### src/rtl/serial_restoring_divider.sv
// Multi-cycle unsigned restoring divider: one quotient bit per clock by trial
// subtraction, with a start/busy/done handshake and a divide-by-zero shortcut.
module serial_restoring_divider #(
    parameter int n = 4
) (
    input  logic         clk,
    input  logic         rst,
    input  logic         start,
    input  logic [n-1:0] A,
    input  logic [n-1:0] B,
    output logic         busy,
    output logic         done,
    output logic [n-1:0] quot,
    output logic [n-1:0] rem,
    output logic         dz
);

    localparam int CW = $clog2(n);
    localparam int TW = n + 2;
    localparam logic [CW-1:0] LAST = CW'(n - 1);

    typedef enum logic [1:0] {IDLE, RUN, DONE} stateT;

    stateT         state;
    logic [CW-1:0] count;
    logic [n-1:0]  qReg;
    logic [n-1:0]  dReg;
    logic [n:0]    rReg;

    logic [2*n:0]  shifted;
    logic [n:0]    rShift;
    logic [TW-1:0] trial;
    logic          carry;
    logic [n:0]    rNext;
    logic [n-1:0]  qNext;

    // Trial subtraction R - {0,D} done as an add of the inverted divisor with
    // carry-in 1; the carry out of bit n means no borrow, so the bit is kept.
    assign shifted = {rReg, qReg} << 1;
    assign rShift  = shifted[2*n:n];
    assign trial   = {1'b0, rShift} + {1'b0, ~{1'b0, dReg}} + TW'(1);
    assign carry   = trial[n+1];
    assign rNext   = carry ? trial[n:0] : rShift;
    assign qNext   = shifted[n-1:0] | {{(n-1){1'b0}}, carry};

    always_ff @(posedge clk) begin
        if (rst) begin
            state <= IDLE;
            busy  <= 1'b0;
            done  <= 1'b0;
            dz    <= 1'b0;
            quot  <= '0;
            rem   <= '0;
            count <= '0;
            qReg  <= '0;
            rReg  <= '0;
            dReg  <= '0;
        end else begin
            case (state)
                IDLE: begin
                    if (start) begin
                        busy <= 1'b1;
                        if (B != '0) begin
                            qReg  <= A;
                            dReg  <= B;
                            rReg  <= '0;
                            count <= '0;
                            dz    <= 1'b0;
                            state <= RUN;
                        end else begin
                            quot  <= '1;
                            rem   <= A;
                            dz    <= 1'b1;
                            done  <= 1'b1;
                            state <= DONE;
                        end
                    end
                end
                RUN: begin
                    rReg  <= rNext;
                    qReg  <= qNext;
                    count <= count + 1'b1;
                    // Results are published on the same edge as the last iteration.
                    if (count == LAST) begin
                        quot  <= qNext;
                        rem   <= rNext[n-1:0];
                        done  <= 1'b1;
                        state <= DONE;
                    end
                end
                DONE: begin
                    done  <= 1'b0;
                    busy  <= 1'b0;
                    state <= IDLE;
                end
                default: state <= IDLE;
            endcase
        end
    end

endmodule
### config.mk
export PLATFORM = asap7
export DESIGN_NAME = serial_restoring_divider
export DESIGN_NICKNAME = d
export VERILOG_FILES = /design/src/rtl/serial_restoring_divider.sv
export SDC_FILE = /design/constraint.sdc
export NUM_CORES = 1
export LEC_CHECK = 0
export BUFFER_PORTS_ARGS = -buffer_cell BUFx2_ASAP7_75t_R
export CAP_MARGIN = 20
export CORE_ASPECT_RATIO = 2
export CORE_MARGIN = 1.5
export CORE_UTILIZATION = 55
export CORNER = BC
export DETAILED_ROUTE_END_ITERATION = 6
export GPL_TIMING_DRIVEN = 1
export PLACE_DENSITY = 0.88
export RECOVER_POWER = 50
export SYNTH_ARGS = -nofsm -noshare
export SYNTH_HDL_FRONTEND = slang
export SYNTH_SLANG_ARGS = --single-unit
### constraint.sdc
# times in ps, capacitances in fF
create_clock -name clk -period 470 [get_ports clk]
set_input_delay 70.5 -clock clk [delete_from_list [all_inputs] [get_ports clk]]
set_output_delay 70.5 -clock clk [all_outputs]
set_load 2 [all_outputs]
==> metrics.yaml, run 1 <==
yosysTopAreaCell: "DFFHQNx1"
endpoint_kind: "flip-flop"
clock_latency_ps: 41
drive_gt1_frac: 0.348
syn_area_sq_um: 22.4
grt_pass1_wl_um: 697
finalCritPeriodShare: 0.445
place_ws_ps: 220
final_cell_area_sq_um: 25.8
maxCapViolations: 0
initial_core_util: 0.578
nNetsFinal: 197
vias: 1497
cts_buffers: 3
intPower_mw: 0.149
htree_levels: 1
area_growth_pct: 15.2
vias_per_cell: 6.04
cts_hold_buf: 0
r2r_start: "dReg[0]"
fillers: 214
start_kind: "input pin"
grtUsageTotal: 0.0584
clock_sinks: 27
p_seq_frac: 0.473
portBuffers: 21
drc: 0
skew_ps: 4.86
dpl_cell_area_sq_um: 25.2
syn_avg_cell_area_sq_um: 0.135
path_cells: "BUFx2, OR4x1, OR3x1, AOI21x1, OA21x2, OA31x2"
pwr-share-comb: 0.208
power.density_mw_per_mm2: 8070
crit_end: "rem[2]"
first_global_vias: 1588
critPathArrivalTime_ps: 240
syn_inst: 166
slew_viol_final: 0
crit_path_start: "B[2]"
worstMarginPinSlew_ps: 92.2
ant_nets: 0
critPathSlowestCell: "OR4x1"
dieArea_sq_um: 90.3
rsz0062_at_grt: "no"
pwr-share-clk: 0.318
cts_max_path_buffers: 2
switching_share: 0.286
tns_ps: 0
p_leak_nw: 14.7
cts_tree: "done"
pin_count: 22
path_clk_slew_ps: 34
worst-setup-path-type: "in2reg"
hp-class: "reg2reg"
worst_slack_ps: 261
wire_per_inst_um: 1.72
postCtsSetupRepairBufs: 0
reg2reg_setup_slack_ps: 267
fin_crit_ps: 209
ys_warn_count: 1
drt_wl_total_um: 427
core_region_area_sq_um: 38.7
fmax_mhz: 4780
synth-seq-area-share: 0.352
power.total_mw: 0.208
setup_viol_count_final: 0
synth-seq-cells: 27
hold_violations: 0
fp.dieW_um: 7.51
dp_hpwl_um: 347
grt-ovfl-total: 0
die_y_um: 12.0
outcome: "complete, no violations"
first_iter_violations: 43
cts-root-buf: "BUFx2"
r2r_cells: 7
crit_fanout: 13
rows: 32
antenna_cells: 0
place.gp.congestion: 0.539
dp.cells: 244
relSlewSlack: 0.712
firstDrtPassIters: 4
ir_worst_vdd_v: 0.00416
required_ps: 501
synthTopCellsByArea: "DFFHQNx1 35%, AOI211x1 8.6%, OA31x2 7.8%"
switching_power_mw: 0.0596
cts_resized: 0
reg2reg_to: "rReg[2]"
synth_top_area_share: 0.352
ys_types: 28
synth_nets: 178
finalNonFillerCells: 248
cp_slowest_stage_delay_ps: 42
grt_max_degree: 17
-- layout make-up --
class	instances	area, sq um	area share
flip-flops and latches	27	7.87	0.305
clock buffers	4	0.656	0.0254
multi-input cells	106	12.7	0.494
repair buffers	21	1.53	0.0593
well taps	64	1.87	0.0723
inverters	26	1.14	0.0441
-- sequential cells by signal, summed over array words and instances, names as in the netlist --
name	count
qReg	4
rem	4
dz	1
quot	4
rReg	4
busy	1
dReg	4
state	2
count	2
done	1
-- cell families (layout without fill, tap and decap cells) --
kind of cell             Yosys count  count (layout)  synth area share
AO/OA/AOI/OAI                     63              63             0.380
adder cells (fa/ha/maj)            1               1           0.00911
flip-flops                        27              27             0.352
buffers and inverters             33              51            0.0788
XOR/XNOR                           3               3            0.0215
AND/OR/NAND/NOR                   39              39             0.160
-- power by group through the flow --
stage | Sequential (mW) | Clock (mW) | Combinational, mW
floorplan | 0.101 | 0 | 0.0374
global placement | 0.102 | 0 | 0.0424
detailed placement | 0.102 | 0 | 0.0433
CTS | 0.0986 | 0.0662 | 0.0434
global route | 0.0991 | 0.0683 | 0.0450
finish | 0.0987 | 0.0663 | 0.0434
-- stage by stage --
step                      hold slack, ps   util
final                               42.6  0.666
after global routing                44.9  0.666
after CTS                           42.7  0.667
after detailed placement            40.1  0.650
after global placement              40.3  0.650
after floorplan                     39.1      -
-- layer usage --
metal | track usage | part of all wire | routed length (um)
M4 | 0.0162 | 0.066 | 28
M7 | 0 | 0 | 0
M6 | 0 | 0 | 0
M3 | 0.145 | 0.58 | 249
M2 | 0.0945 | 0.32 | 137
M5 | 0.0211 | 0.026 | 11
-- cell usage after synthesis --
cell and n:
BUFx6f 1, NAND2x1 13, DFFHQNx1 27, AOI21x1 5, AO22x1 1, OA31x2 8
AOI221x1 1, AND2x2 8, FAx1 1, AO21x1 11, AND4x1 6, BUFx2 5
OR3x1 3, XNOR2x2 2, OA211x2 10, AOI211x1 11, OR4x2 1, BUFx4f 1
AND3x1 5, XOR2x2 1, OA21x2 10, OR4x1 1, OAI21x1 4, AND5x1 1
INVx1 26, AO221x1 1, AOI22x1 1, NOR2x1 1
-- how the worst min path moves through the flow --
stage / startpoint / to / slack [ps] / cells after the start
3_5_place_dp: quot[3] / quot[3] / 40 / 1
5_1_grt: quot[0] / quot[0] / 45 / 1
3_3_place_gp: quot[1] / quot[1] / 40 / 1
6_report: quot[0] / quot[0] / 43 / 1
4_1_cts: quot[3] / quot[3] / 43 / 1
2_1_floorplan: quot[1] / quot[1] / 39 / 1
-- layout by cell type, fill, tap and decap left out, types with 2 or more instances in the layout --
cell type  count
AND2x2         8
AO21x1        11
OA21x2        10
AOI21x1        5
DFFHQNx1      27
AOI211x1      11
INVx1         26
OR3x1          3
AND3x1         5
OA211x2       10
OR4x1          2
NAND2x1       13
OAI21x1        4
BUFx2         24
XNOR2x2        2
OA31x2         8
AND4x1         6
-- worst max-delay path: cells and delay by family --
| family | cells | cell delay [ps] |
|---|---|---|
| compound gates | 3 | 82 |
| buf+inv | 1 | 12 |
| simple gates | 2 | 72 |
(Power assumes the default switching activity.)
==> inputs of run 2 (changes only) <==
==> constraint.sdc (replaced) <==
# times in ps, capacitances in fF
create_clock -name clk -period 219 [get_ports clk]
set_input_delay 32.85 -clock clk [delete_from_list [all_inputs] [get_ports clk]]
set_output_delay 32.85 -clock clk [all_outputs]
set_load 2 [all_outputs]
==> run 2 against run 1 <==
  * Clock power increased by 110%
  * Register-to-register slack got worse by 250 ps
  * Via count increased by 5.7%
  * Largest cell class unchanged
  * First-iteration DRC count decreased by 42%
  * Combinational power increased by 130%
  * Critical path depth increased by 1
  * Non-clock buffer count increased by 8
  * Count of clock-buffer cells in the layout unchanged
  * Hold slack got worse by 31 ps
  * Design area increased by 2.8%
  * Setup slack got worse by 250 ps
==> metrics.yaml, run 2 (synthesis results as in run 1) <==
outcome: "complete, no violations"  # unchanged
drc: 0  # unchanged
path_clk_slew_ps: 35  # was 34 ps
path_buf_inv: 1  # unchanged
start_kind: "flip-flop"  # was input pin
cp_top_family: "flip-flops"  # was compound AO/OA/AOI/OAI gates
vias_per_cell: 6.18  # was 6.04
wire_per_inst_um: 1.70  # was 1.72 um
endpoint_kind: "flip-flop"  # unchanged
ant_nets: 0  # unchanged
hp-class: "in2reg"  # was reg2reg
fmax_mhz: 4920
drt_wl_total_um: 434  # was 427 um
cts_buffers: 3  # unchanged
path_depth: 7  # was 6
setup_viol_count_final: 0  # unchanged
final_common_cell: "DFFHQNx1"  # unchanged
clock_latency_ps: 40  # was 41 ps
dpl_cell_area_sq_um: 25.9  # was 25.2 sq um
cp_common_cell: "XNOR2x2"
r2r_cells: 7  # unchanged
skew_ps: 4.60  # was 4.86 ps
final_cell_area_sq_um: 26.5  # was 25.8 sq um
critPathSlowestCell: "DFFHQNx1"  # was OR4x1
htree_levels: 1  # unchanged
pin_count: 22  # unchanged
finalNonFillerCells: 256  # was 248
cts_tree: "done"  # unchanged
power.total_mw: 0.452  # was 0.208 mW
fin_crit_ps: 203
power.density_mw_per_mm2: 17000  # was 8070 mW/mm^2
maxCapViolations: 0  # unchanged
pwr-share-comb: 0.222  # was 0.208
multi_input_area_sq_um: 12.8  # was 12.7 sq um
tns_ps: 0  # unchanged
cts_hold_buf: 0  # unchanged
initial_core_util: 0.578  # unchanged
antenna_cells: 0  # unchanged
finalCritPeriodShare: 0.928
fp.dieW_um: 7.51  # unchanged
first_iter_violations: 25  # was 43
grtUsageTotal: 0.0598  # was 0.0584
intPower_mw: 0.323  # was 0.149 mW
first_global_vias: 1595  # was 1,588
switching_share: 0.284  # was 0.286
pwr-share-clk: 0.313  # was 0.318
regArea_sq_um: 7.87  # unchanged
cp_slowest_stage_delay_ps: 52  # was 42 ps
cts_resized: 0  # unchanged
drive_gt1_frac: 0.380  # was 0.348
rsz0062_at_grt: "no"  # unchanged
firstDrtPassIters: 2  # was 4
cts-root-buf: "BUFx2"  # unchanged
ir_worst_vdd_v: 0.00825  # was 0.00416 V
slew_viol_final: 0  # unchanged
worst-setup-path-type: "reg2reg"  # was in2reg
dieArea_sq_um: 90.3  # unchanged
grt_pass1_wl_um: 709  # was 697 um
p_seq_frac: 0.465  # was 0.473
postCtsSetupRepairBufs: 0  # unchanged
critPathArrivalTime_ps: 237  # was 240 ps
worstMarginPinSlew_ps: 88.6  # was 92.2 ps
hold_path_depth: 2  # was 1
path_cells: "INVx1, NAND2x1, FAx1, XNOR2x2, XNOR2x2, AOI211x1, OA31x2"  # was BUFx2, OR4x1, OR3x1, AOI21x1, OA21x2, OA31x2
hold_violations: 0  # unchanged
core_region_area_sq_um: 38.7  # unchanged
relSlewSlack: 0.723  # was 0.712
fillers: 203  # was 214
grt_max_degree: 17  # unchanged
reg2reg_setup_slack_ps: 16  # was 267 ps
vias: 1582  # was 1,497
layout_common_cells: "27 x DFFHQNx1, 26 x INVx1, 24 x BUFx2"  # unchanged
area_growth_pct: 18.4  # was 15.2%
dp_hpwl_um: 355  # was 347 um
clock_sinks: 27  # unchanged
place.gp.congestion: 0.536  # was 0.539
crit_fanout: 4  # was 13
required_ps: 253  # was 501 ps
nNetsFinal: 205  # was 197
grt-ovfl-total: 0  # unchanged
p_leak_nw: 15.6  # was 14.7 nW
rows: 32  # unchanged
cts_max_path_buffers: 2  # unchanged
portBuffers: 21  # unchanged
die_y_um: 12.0  # unchanged
switching_power_mw: 0.128  # was 0.0596 mW
dp.cells: 252  # was 244
[run 2: cell count changes in the layout (fill, tap and decap cells not counted)]
cell | previous run | this run
OR4x1 | 2 | 1
OR4x2 | 0 | 1
BUFx3 | 0 | 8
[run 2: final cells by class]
cell class,instances,share of cell area
clock buffers,4,0.0247
well taps,64,0.0704
repair buffers,29,0.0841
inverters,26,0.0429
multi-input cells,106,0.481
flip-flops and latches,27,0.297
[run 2: path summary, 6_finish.rpt]
| path | startpoint | end |
|---|---|---|
| min | B[2] | dReg[2] |
| max | dReg[0] | rReg[2] |
| min reg2reg | quot[3] | quot[3] |
| max reg2reg | dReg[0] | rReg[2] |
[run 2: power groups by stage]
stage	logic, mW	registers (mW)	clock network (mW)
detailed placement	0.0995	0.217	0
CTS	0.0998	0.210	0.141
floorplan	0.0803	0.216	0
global placement	0.0977	0.216	0
global route	0.104	0.211	0.146
finish	0.100	0.210	0.142
[run 2: stage by stage]
stage | hold slack [ps] | utilization | setup WS, ps
floorplan | 29.5 | - | 26.9
finish | 11.9 | 0.685 | 15.7
detailed placement | 40.1 | 0.668 | 16.5
CTS | 12.0 | 0.685 | 18.4
global placement | 40.2 | 0.668 | 22.6
global route | 11.2 | 0.685 | 11.3
[run 2: routing by layer]
metal	GRT usage	vias to the layer above	wire, um	part of all wire
M7	0	-	0	0
M6	0	0	0	0
M5	0.0198	0	12	0.028
M4	0.0202	14	32	0.074
M3	0.151	81	257	0.59
M2	0.0919	848	130	0.30
M1	-	639	-	-
==> inputs of run 3 (changes only) <==
--- a/config.mk
+++ b/config.mk
@@ -13,7 +13,7 @@
 export CORNER = BC
 export DETAILED_ROUTE_END_ITERATION = 6
 export GPL_TIMING_DRIVEN = 1
-export PLACE_DENSITY = 0.88
+export PLACE_DENSITY_LB_ADDON = 0.08
 export RECOVER_POWER = 50
 export SYNTH_ARGS = -nofsm -noshare
 export SYNTH_HDL_FRONTEND = slang
==> run 3 against run 2 <==
  * Hold slack better by 1.5 ps
  * Count of clock-buffer cells in the layout stayed put
  * First-iteration DRC count up 40%
  * Routed wire length is the same
  * Register-to-register slack better by 2 ps
  * Utilization fell by 0.94 points
  * Non-clock buffer count unchanged
  * Clock power down 44%
  * Via count barely moved
  * Die area did not move
  * Maximum frequency grew 1.1%
==> metrics.yaml, run 3 (synthesis results as in run 1) <==
outcome: "complete, no violations"  # unchanged
die_y_um: 12.0  # unchanged
grt_pass1_wl_um: 709  # unchanged
vias_per_cell: 6.18  # about the same
cp_slowest_stage_delay_ps: 50  # was 52 ps
grtUsageTotal: 0.0588  # was 0.0598
path_cells: "INVx1, NAND2x1, FAx1, XNOR2x2, XNOR2x2, AOI211x1, OA31x2"  # unchanged
fp.dieW_um: 7.51  # unchanged
worst_slack_ps: 18.0  # was 15.7 ps
tns_ps: 0  # unchanged
finalCritPeriodShare: 0.918  # was 0.928
critPathArrivalTime_ps: 231  # was 237 ps
first_iter_violations: 35  # was 25
wire_per_inst_um: 1.70  # unchanged
final_cell_area_sq_um: 26.2  # was 26.5 sq um
drt_wl_total_um: 434  # unchanged
cts_hold_buf: 0  # unchanged
reg2reg_setup_slack_ps: 18  # was 16 ps
antenna_cells: 0  # unchanged
crit_fanout: 4  # unchanged
regArea_sq_um: 7.87  # unchanged
clock_sinks: 27  # unchanged
highest_layer: "M5"  # unchanged
wl_m2_um: 143  # was 130 um
cp_top_family: "flip-flops"  # unchanged
hold_violations: 0  # unchanged
cts-root-buf: "BUFx2"  # unchanged
cts_buffers: 3  # unchanged
portBuffers: 21  # unchanged
initial_core_util: 0.578  # unchanged
clock_latency_ps: 38  # was 40 ps
cts_max_path_buffers: 2  # unchanged
skew_ps: 4.80  # was 4.60 ps
setup_viol_count_final: 0  # unchanged
path_buf_inv: 1  # unchanged
core_region_area_sq_um: 38.7  # unchanged
pin_count: 22  # unchanged
drive_gt1_frac: 0.380  # unchanged
fillers: 220  # was 203
vias: 1583  # was 1,582
p_leak_nw: 15.2  # was 15.6 nW
nNetsFinal: 205  # unchanged
maxCapViolations: 0  # unchanged
hold_path_depth: 2  # unchanged
start_kind: "flip-flop"  # unchanged
endpoint_kind: "flip-flop"  # unchanged
fin_crit_ps: 201  # was 203 ps
dp_hpwl_um: 349  # was 355 um
ant_nets: 0  # unchanged
first_global_vias: 1642  # was 1,595
postCtsSetupRepairBufs: 0  # unchanged
fin_hold_ws_ps: 13.4  # was 11.9 ps
path_clk_slew_ps: 34  # was 35 ps
final_common_cell: "DFFHQNx1"  # unchanged
worstMarginPinSlew_ps: 88.2  # was 88.6 ps
cts_resized: 0  # unchanged
critPathSlowestCell: "DFFHQNx1"  # unchanged
layout_common_cells: "27 x DFFHQNx1, 26 x INVx1, 25 x BUFx2"  # was 27 x DFFHQNx1, 26 x INVx1, 24 x BUFx2
drc: 0  # unchanged
path_depth: 7  # unchanged
dpl_cell_area_sq_um: 25.9  # unchanged
required_ps: 249  # was 253 ps
htree_levels: 1  # unchanged
place_ws_ps: 18.6  # was 16.5 ps
cp_common_cell: "XNOR2x2"  # unchanged
rsz0062_at_grt: "no"  # unchanged
final_util: 0.675  # was 0.685
relSlewSlack: 0.725  # was 0.723
hp-class: "in2reg"  # unchanged
power.density_mw_per_mm2: 14900  # was 17,000 mW/mm^2
route.m4.wl_um: 27  # was 32 um
place.gp.congestion: 0.564  # was 0.536
grt_max_degree: 16  # was 17
ir_worst_vdd_v: 0.00610  # was 0.00825 V
rows: 32  # unchanged
fmax_mhz: 4970  # was 4920 MHz
firstDrtPassIters: 4  # was 2
slew_viol_final: 0  # unchanged
grt-ovfl-total: 0  # unchanged
worst-setup-path-type: "reg2reg"  # unchanged
dieArea_sq_um: 90.3  # unchanged
cts_tree: "done"  # unchanged
multi_input_area_sq_um: 12.8  # unchanged
area_growth_pct: 16.8  # was 18.4%
r2r_cells: 7  # unchanged
wl_m3_um: 248  # was 257 um
==> run 3: power by group <==
part	leakage, nW	switching, mW	internal (mW)	total (mW)
Clock	0.174	0.0549	0.0246	0.0795
Combinational	10.7	0.0567	0.0436	0.100
Sequential	4.40	0.00970	0.200	0.210
Total	15.2	0.121	0.268	0.389
==> run 3: routing by layer <==
layer,vias up,global-route usage
M1,639,-
M2,858,0.102
M3,69,0.142
M4,17,0.0135
M5,0,0.0211
M6,0,0
M7,-,0
==> run 3: layout make-up <==
type / instances / area share
well taps: 64 / 0.0713
flip-flops and latches: 27 / 0.301
repair buffers: 29 / 0.0853
clock buffers: 4 / 0.0111
multi-input cells: 106 / 0.488
inverters: 26 / 0.0435
==> run 3: path summary, 6_finish.rpt <==
| kind | endpoint | from |
|---|---|---|
| setup / recovery | rReg[2] | dReg[0] |
| hold / removal | state[0] | rst |
| setup reg to reg | rReg[2] | dReg[0] |
| hold reg to reg | quot[1] | quot[1] |
==> run 3: per-stage QoR <==
stage | cells | total power [mW]
final | 256 | 0.389
after global routing | 256 | 0.400
after CTS | 256 | 0.390
after detailed placement | 252 | 0.316
after global placement | 252 | 0.315
after floorplan | 166 | 0.296
==> run 3: worst register-to-register path, delay by kind of cell (launching register included) <==
| family | cells | stage delay [ps] |
|---|---|---|
| flops | 1 | 50 |
| xor+xnor | 2 | 49 |
| compound gates | 2 | 44 |
| buf+inv | 1 | 17 |
| simple gates | 1 | 16 |
| fa+ha+maj | 1 | 16 |
